### src/rtl/wb_line_adapter_pkg.sv
// Shared types and geometry helpers for the single-line write-back buffer.
package wb_line_adapter_pkg;

  typedef enum logic [2:0] {
    IDLE,
    WRITEBACK,
    FILL,
    RESPOND,
    FLUSH_WB
  } state_t;

  // Byte-offset width of one line: log2 of the line size in bytes.
  function automatic int unsigned offset_bits(input int unsigned word_size);
    return $clog2(word_size / 8);
  endfunction

  // Number of address bits above the line offset.
  function automatic int unsigned tag_bits(input int unsigned word_size);
    return 32 - offset_bits(word_size);
  endfunction

endpackage

### src/rtl/wb_line_merge.sv
// Combinational byte-enable merge of one 32-bit word into a line.
module wb_line_merge
  import wb_line_adapter_pkg::*;
#(
  parameter int unsigned WORD_SIZE = 256
) (
  input  logic [WORD_SIZE-1:0]                line,
  input  logic [offset_bits(WORD_SIZE)-3:0]   word_idx,
  input  logic [3:0]                          sel,
  input  logic [31:0]                         data,
  output logic [WORD_SIZE-1:0]                merged
);

  // Overlay each enabled byte of data onto the selected word; others pass through
  always_comb begin
    merged = line;
    for (int unsigned b = 0; b < 4; b++) begin
      if (sel[b]) merged[32'(word_idx) * 32 + b * 8 +: 8] = data[b * 8 +: 8];
    end
  end

endmodule

### src/rtl/wb_line_adapter.sv
// Single-line write-back buffer between a 32-bit Wishbone-classic requester
// and the wide DRAM wrapper port. One line with tag/valid/dirty; whole-line
// write-back and fill on misses and on flush.
module wb_line_adapter
  import wb_line_adapter_pkg::*;
#(
  parameter int unsigned WORD_SIZE      = 256,
  parameter int unsigned MEM_ADDR_SHIFT = 7
) (
  input  logic                  sys_clk,
  input  logic                  rst,
  input  logic                  initialized_i,
  input  logic                  cyc_i,
  input  logic                  stb_i,
  input  logic                  we_i,
  input  logic [31:0]           addr_i,
  input  logic [3:0]            sel_i,
  input  logic [31:0]           data_i,
  output logic [31:0]           data_o,
  output logic                  ack_o,
  input  logic                  flush_i,
  output logic                  flush_done_o,
  output logic                  mem_cyc_o,
  output logic                  mem_stb_o,
  output logic                  mem_we_o,
  output logic [31:0]           mem_addr_o,
  output logic [WORD_SIZE-1:0]  mem_data_o,
  input  logic [WORD_SIZE-1:0]  mem_data_i,
  input  logic                  mem_ack_i
);

  localparam int unsigned OFFSET = offset_bits(WORD_SIZE);
  localparam int unsigned TAG_W  = tag_bits(WORD_SIZE);
  localparam int unsigned IDX_W  = OFFSET - 2;

  state_t state, next_state;

  logic [WORD_SIZE-1:0] line;
  logic [TAG_W-1:0]     tag;
  logic                 valid, dirty, flush_pending;

  logic [31:2]          req_addr;
  logic                 req_we;
  logic [3:0]           req_sel;
  logic [31:0]          req_data;

  logic [31:2]          cur_addr;
  logic                 cur_we;
  logic [3:0]           cur_sel;
  logic [31:0]          cur_data;
  logic [TAG_W-1:0]     cur_tag;
  logic [IDX_W-1:0]     cur_idx;

  logic                 hit, mem_ack_ok, flush_req, req_go;
  logic                 latch_req, flush_serviced, flush_done_next;
  logic                 ack_next, mem_active_next, mem_we_next;
  logic [31:0]          mem_addr_next, data_next;
  logic [WORD_SIZE-1:0] mem_data_next, src_line, merged_line;
  logic [3:0]           merge_sel;
  logic                 unused_addr_bits;

  function automatic logic [31:0] line_addr(input logic [TAG_W-1:0] t);
    logic [31:0] n;
    n = 32'(t);
    return n << MEM_ADDR_SHIFT;
  endfunction

  assign unused_addr_bits = ^addr_i[1:0];

  // Request fields: live inputs while idle, latched copy once a transaction is underway
  always_comb begin
    cur_addr   = (state == IDLE) ? addr_i[31:2] : req_addr;
    cur_we     = (state == IDLE) ? we_i         : req_we;
    cur_sel    = (state == IDLE) ? sel_i        : req_sel;
    cur_data   = (state == IDLE) ? data_i       : req_data;
    cur_tag    = cur_addr[31:OFFSET];
    cur_idx    = cur_addr[OFFSET-1:2];
    hit        = valid && (tag == cur_tag);
    // An ack only counts while our strobe is actually up
    mem_ack_ok = mem_ack_i && mem_stb_o;
    flush_req  = flush_pending || flush_i;
    req_go     = cyc_i && stb_i && initialized_i;
    src_line   = (state == FILL) ? mem_data_i : line;
    merge_sel  = cur_we ? cur_sel : 4'b0000;
  end

  wb_line_merge #(
    .WORD_SIZE (WORD_SIZE)
  ) u_merge (
    .line     (src_line),
    .word_idx (cur_idx),
    .sel      (merge_sel),
    .data     (cur_data),
    .merged   (merged_line)
  );

  // FSM state register
  always_ff @(posedge sys_clk or posedge rst) begin
    if (rst) state <= IDLE;
    else     state <= next_state;
  end

  // Next-state and control decode
  always_comb begin
    next_state      = state;
    latch_req       = 1'b0;
    flush_serviced  = 1'b0;
    flush_done_next = 1'b0;
    case (state)
      IDLE: begin
        if (flush_req && initialized_i) begin
          if (dirty) begin
            next_state = FLUSH_WB;
          end else begin
            flush_serviced  = 1'b1;
            flush_done_next = 1'b1;
          end
        end else if (req_go) begin
          latch_req = 1'b1;
          if (hit)                next_state = RESPOND;
          else if (valid && dirty) next_state = WRITEBACK;
          else                    next_state = FILL;
        end
      end
      WRITEBACK: if (mem_ack_ok) next_state = FILL;
      FLUSH_WB: begin
        if (mem_ack_ok) begin
          next_state      = IDLE;
          flush_serviced  = 1'b1;
          flush_done_next = 1'b1;
        end
      end
      FILL:    if (mem_ack_ok) next_state = RESPOND;
      RESPOND: next_state = IDLE;
      default: next_state = IDLE;
    endcase
  end

  // Values the registered outputs take after this edge
  always_comb begin
    mem_active_next = 1'b0;
    mem_we_next     = 1'b0;
    mem_addr_next   = '0;
    mem_data_next   = '0;
    data_next       = '0;
    ack_next        = (next_state == RESPOND);
    case (next_state)
      WRITEBACK, FLUSH_WB: begin
        mem_active_next = 1'b1;
        mem_we_next     = 1'b1;
        mem_addr_next   = line_addr(tag);
        mem_data_next   = line;
      end
      FILL: begin
        // Entering FILL straight from WRITEBACK leaves one strobe-low cycle
        if (state != WRITEBACK) begin
          mem_active_next = 1'b1;
          mem_addr_next   = line_addr(cur_tag);
        end
      end
      default: ;
    endcase
    if (ack_next) data_next = merged_line[32'(cur_idx) * 32 +: 32];
  end

  // Line state, request latch and registered outputs.
  // The write merge is committed on the edge entering RESPOND so the merged
  // word is already registered on data_o alongside ack_o.
  always_ff @(posedge sys_clk or posedge rst) begin
    if (rst) begin
      line          <= '0;
      tag           <= '0;
      valid         <= 1'b0;
      dirty         <= 1'b0;
      flush_pending <= 1'b0;
      req_addr      <= '0;
      req_we        <= 1'b0;
      req_sel       <= '0;
      req_data      <= '0;
      data_o        <= '0;
      ack_o         <= 1'b0;
      flush_done_o  <= 1'b0;
      mem_cyc_o     <= 1'b0;
      mem_stb_o     <= 1'b0;
      mem_we_o      <= 1'b0;
      mem_addr_o    <= '0;
      mem_data_o    <= '0;
    end else begin
      flush_pending <= (flush_pending | flush_i) & ~flush_serviced;
      if (latch_req) begin
        req_addr <= addr_i[31:2];
        req_we   <= we_i;
        req_sel  <= sel_i;
        req_data <= data_i;
      end
      if ((state == WRITEBACK || state == FLUSH_WB) && mem_ack_ok) dirty <= 1'b0;
      if (state == FILL && mem_ack_ok) begin
        tag   <= cur_tag;
        valid <= 1'b1;
      end
      if (next_state == RESPOND) begin
        line  <= merged_line;
        dirty <= cur_we | (dirty & (state != FILL));
      end
      data_o       <= data_next;
      ack_o        <= ack_next;
      flush_done_o <= flush_done_next;
      mem_cyc_o    <= mem_active_next;
      mem_stb_o    <= mem_active_next;
      mem_we_o     <= mem_we_next;
      mem_addr_o   <= mem_addr_next;
      mem_data_o   <= mem_data_next;
    end
  end

endmodule

### config.mk
export PLATFORM = ihp-sg13g2
export DESIGN_NAME = wb_line_adapter
export DESIGN_NICKNAME = d
export VERILOG_FILES = /design/src/rtl/wb_line_adapter_pkg.sv /design/src/rtl/wb_line_merge.sv /design/src/rtl/wb_line_adapter.sv
export SDC_FILE = /design/constraint.sdc
export NUM_CORES = 2
export LEC_CHECK = 0
export BUFFER_PORTS_ARGS = -buffer_cell sg13g2_buf_2
export CAP_MARGIN = 20
export CORE_ASPECT_RATIO = 0.75
export CORE_MARGIN = 20
export CORE_UTILIZATION = 40
export DETAILED_ROUTE_END_ITERATION = 6
export GPL_ROUTABILITY_DRIVEN = 1
export HOLD_SLACK_MARGIN = 0.06
export PLACE_DENSITY_LB_ADDON = 0.1
export SLEW_MARGIN = 20
export SYNTH_ARGS = -nofsm -noshare
export SYNTH_HDL_FRONTEND = slang
export SYNTH_SLANG_ARGS = --single-unit
export TNS_END_PERCENT = 10
### constraint.sdc
create_clock -name sys_clk -period 17.9 [get_ports sys_clk]
set_input_delay 0.895 -clock sys_clk [delete_from_list [all_inputs] [get_ports sys_clk]]
set_output_delay 0.895 -clock sys_clk [all_outputs]
set_load 0.01 [all_outputs]
==> key figures <==
Yosys
  • Synthesis Warnings: 1
  • Most frequent cells after synthesis: o21ai_1, dfrbpq_1, and2_1, mux2_1, nand2_1
  • Syn Std Cell Area: between 60000 and 70000 sq um
  • Dominant cell type by area after synthesis: dfrbpq_1
  • Most frequent cell after synthesis: o21ai_1
  • #FFs+latches synth: just under 700
  • Syn Inst Count: 4056
  • Simple-gate area share of the yosys netlist: between 10% and 20%
  • Post-synthesis mux area share: 14.1%
  • Synth unique cells: 37
  • Post-synthesis compound-gate area fraction: between 10% and 20%
  • Yosys top cell area share: around 47%
  • Sequential share of the synthesized area: 47.5%
  • Syn Area/Cell: 17.1 sq um
  • XOR/XNOR Fraction of Synth Area: 0.418%
  • Main combinational cell family by area after synthesis: simple AND/OR/NAND/NOR gates
  • Primary FF master, synth: dfrbpq_1
  • Area contributors post-synth: dfrbpq_1, mux2_1, o21ai_1, and2_1, nand2_1

Power and ir drop
  • Power density over the cells: about 83 nW/um^2
  • VDD IR-drop max: about 1.8 mV
  • LEAKAGE: around 6000 nW

Global route
  • First-pass GRT wire length: 324000 um
  • Initial antenna violation count: 0
  • Largest net degree at the start of global routing: 17
  • Gr ovfl total: 0
  • Vias in the first global route: between 30000 and 40000
  • Total track usage: roughly 14%

Layout
  • Final net count: 5254
  • Fin util: about 47%
  • Share of layout cells above drive strength 1: around 16%
  • Final Instance Area: about 80000 sq um
  • P&R area growth vs syn: 14.9%
  • Fill cells: 10200

Route
  • DRT iter0 DRCs: 2276
  • # DRC: 0
  • Via count: about 34000
  • Routed wire per std cell: around 49 um
  • Post-DR vias/cell: a little under 7
  • DR pass1 iterations: 5
  • Post-route ant nets: 0
  • Final wirelength: between 200000 and 250000 um

Timing
  • Max-fanout violation count: 2
  • Max Fclk: 211 MHz
  • Final min period: roughly 4.7 ns
  • Worst-margin pin slew: roughly 1.0 ns
  • Final Cycle Share: 26.5%
  • Fin. Hold Viols: 0
  • Final setup violation count: 0
  • Setup_tns: 0 ns
  • Worst clock skew: ~0.0096 ns
  • Worst relative slew slack: around three fifths
  • Slew Limit Fails: 0
  • Unrepaired setup endpoints after global routing: no

Run status
  • Status: finished, violations left
  • Failing checks: fanout limit

Worst setup path
  • Levels on crit path: 16
  • CP max-delay cell: nand4_1
  • CP max stage delay: 0.91 ns
  • CP Data Required Time: between 15 and 20 ns
  • Kind of critical path: input port to register
  • Crit path max-delay family: simple AND/OR/NAND/NOR gates
  • Critical Path Fanout Max: 8
  • Cell count of the worst reg-to-reg path: 17
  • Worst path cell trace: buf_2, xnor2_1, nand2_1, a221oi_1, nand4_1, nor4_2, a22oi_1, buf_1, buf_1, buf_1, buf_1, buf_1, buf_1, buf_1, buf_1, and2_1
  • Cell mode on critical path: buf_1
  • Crit path capture type: register
  • WP data arrival: ~5 ns
  • CP Launch Type: input port
  • Worst path buffer plus inverter count: 9

Placed design
  • Placer Congestion: ~0.58
  • Post-Place Cell Area: 74600 sq um
  • Port Buf Inserts: between 600 and 700
  • HPWL Detailed: 198000 um

Clock network
  • Bufs on Longest Clock Path: 3
  • Skew-Pair Late Insertion Delay: around 0.36 ns
  • Post-CTS Setup Bufs: 0
  • CTS root buf: buf_16
  • CTS Buf Count: 102
  • Reg clk slew, reported paths: about 0.020 ns
  • Clk sinks: 673
  • H-tree levels: 4
  • CTS tree: built
  • Post-CTS Resized: 0
  • CTS Hold Bufs: 0

Floorplanning
  • Die ar.: between 200000 and 250000 sq um
  • Starting density of the core: 40.7%
  • Die Span Y: 401 um
  • Tapcell Cnt: 0
  • Top-Level Pins: between 600 and 700
  • Die Wd: approximately 520 um
  • Core Area: approximately 170000 sq um
  • Row cnt: 94

Job
  • Max Cap Viol: 0

Min path
  • Hold path cells: 1
  • Hold Path Class: register to register
through the flow:
stage	setup WS (ns)	total power (W)	hold slack [ns]	cells
2_1_floorplan	5.51	0.00442	0.254	4062
3_3_place_gp	12.91	0.00518	0.265	4818
3_5_place_dp	12.88	0.00518	0.262	4818
4_1_cts	13.27	0.00660	0.270	4933
5_1_grt	13.02	0.00689	0.285	4933
6_report	13.16	0.00664	0.270	4935
path summary, 6_finish.rpt:
kind	startpoint	endpoint	slack [ns]
max reg2reg	state[2]$_DFF_PP0_	mem_data_o[89]$_DFF_PP0_	13.18
max in group asynchronous	rst	mem_data_o[225]$_DFF_PP0_	14.56
min in group asynchronous	rst	line[64]$_DFFE_PP0P_	1.07
min reg2reg	line[93]$_DFFE_PP0P_	mem_data_o[93]$_DFF_PP0_	0.27
max	addr_i[5]	mem_data_o[89]$_DFF_PP0_	13.16
min	line[93]$_DFFE_PP0P_	mem_data_o[93]$_DFF_PP0_	0.27
metal layers:
metal   wire, um  vias to the layer above  global-route usage (%)
Metal5      2700                        -                   0.424
Metal4      8960                       83                   0.241
Metal3    121000                     1155                    26.2
Metal2    107000                    16800                    30.8
Metal1         -                    16200                       -
logic make-up after synthesis:
logic type	after synthesis
simple gates	1387
compound gates	935
flops	673
buf+inv	535
mux	505
xor+xnor	20
other cells	1
where the power goes:
part	internal [W]	switching, W
logic	0.000877	0.00153
clock network	0.000924	0.000491
registers	0.00260	0.000209
layout make-up:
class / instances / area [sq um] / share of cell area, %
Sequential cell: 673 / 33000 / 41.3
Clock inverter: 1 / 5.44 / 0.00682
Multi-Input combinational cell: 2847 / 31200 / 39.1
Antenna cell: 2 / 10.9 / 0.0136
Timing Repair Buffer: 1229 / 10100 / 12.6
Clock buffer: 114 / 5170 / 6.48
Tie cell: 7 / 50.8 / 0.0636
Inverter: 62 / 337 / 0.423
sequential cells by signal, summed over array words and instances, names as in the netlist, 3 cells and up:
register	flops
mem_data_o	256
tag	27
data_o	32
req_addr	30
line	256
mem_addr_o	25
req_data	32
req_sel	4
state	3
worst reg2reg max path: stages (launching register included):
cell,delay (ns)
dfrbpq_1,0.27
or3_1,0.23
buf_1,0.17
buf_1,0.25
mux2_1,0.23
nand2b_1,0.06
nand4_1,0.78
nor4_2,0.67
a22oi_1,0.50
buf_1,0.30
buf_1,0.19
buf_1,0.17
buf_1,0.13
buf_1,0.12
buf_1,0.14
buf_1,0.13
buf_1,0.15
and2_1,0.11
layout by cell type (no fill, tap or decap), drive strengths merged, types with 32 or more instances in the layout:
master,instances
nand3,65
mux2,473
nor2,79
o21ai,680
a21oi,145
nand4,88
buf,1343
and2,526
a221oi,35
a21o,44
nand2,413
inv,63
nor3,38
mux4,32
nand2b,53
dfrbpq,673
Note: power is estimated with default switching activity, not from simulation.
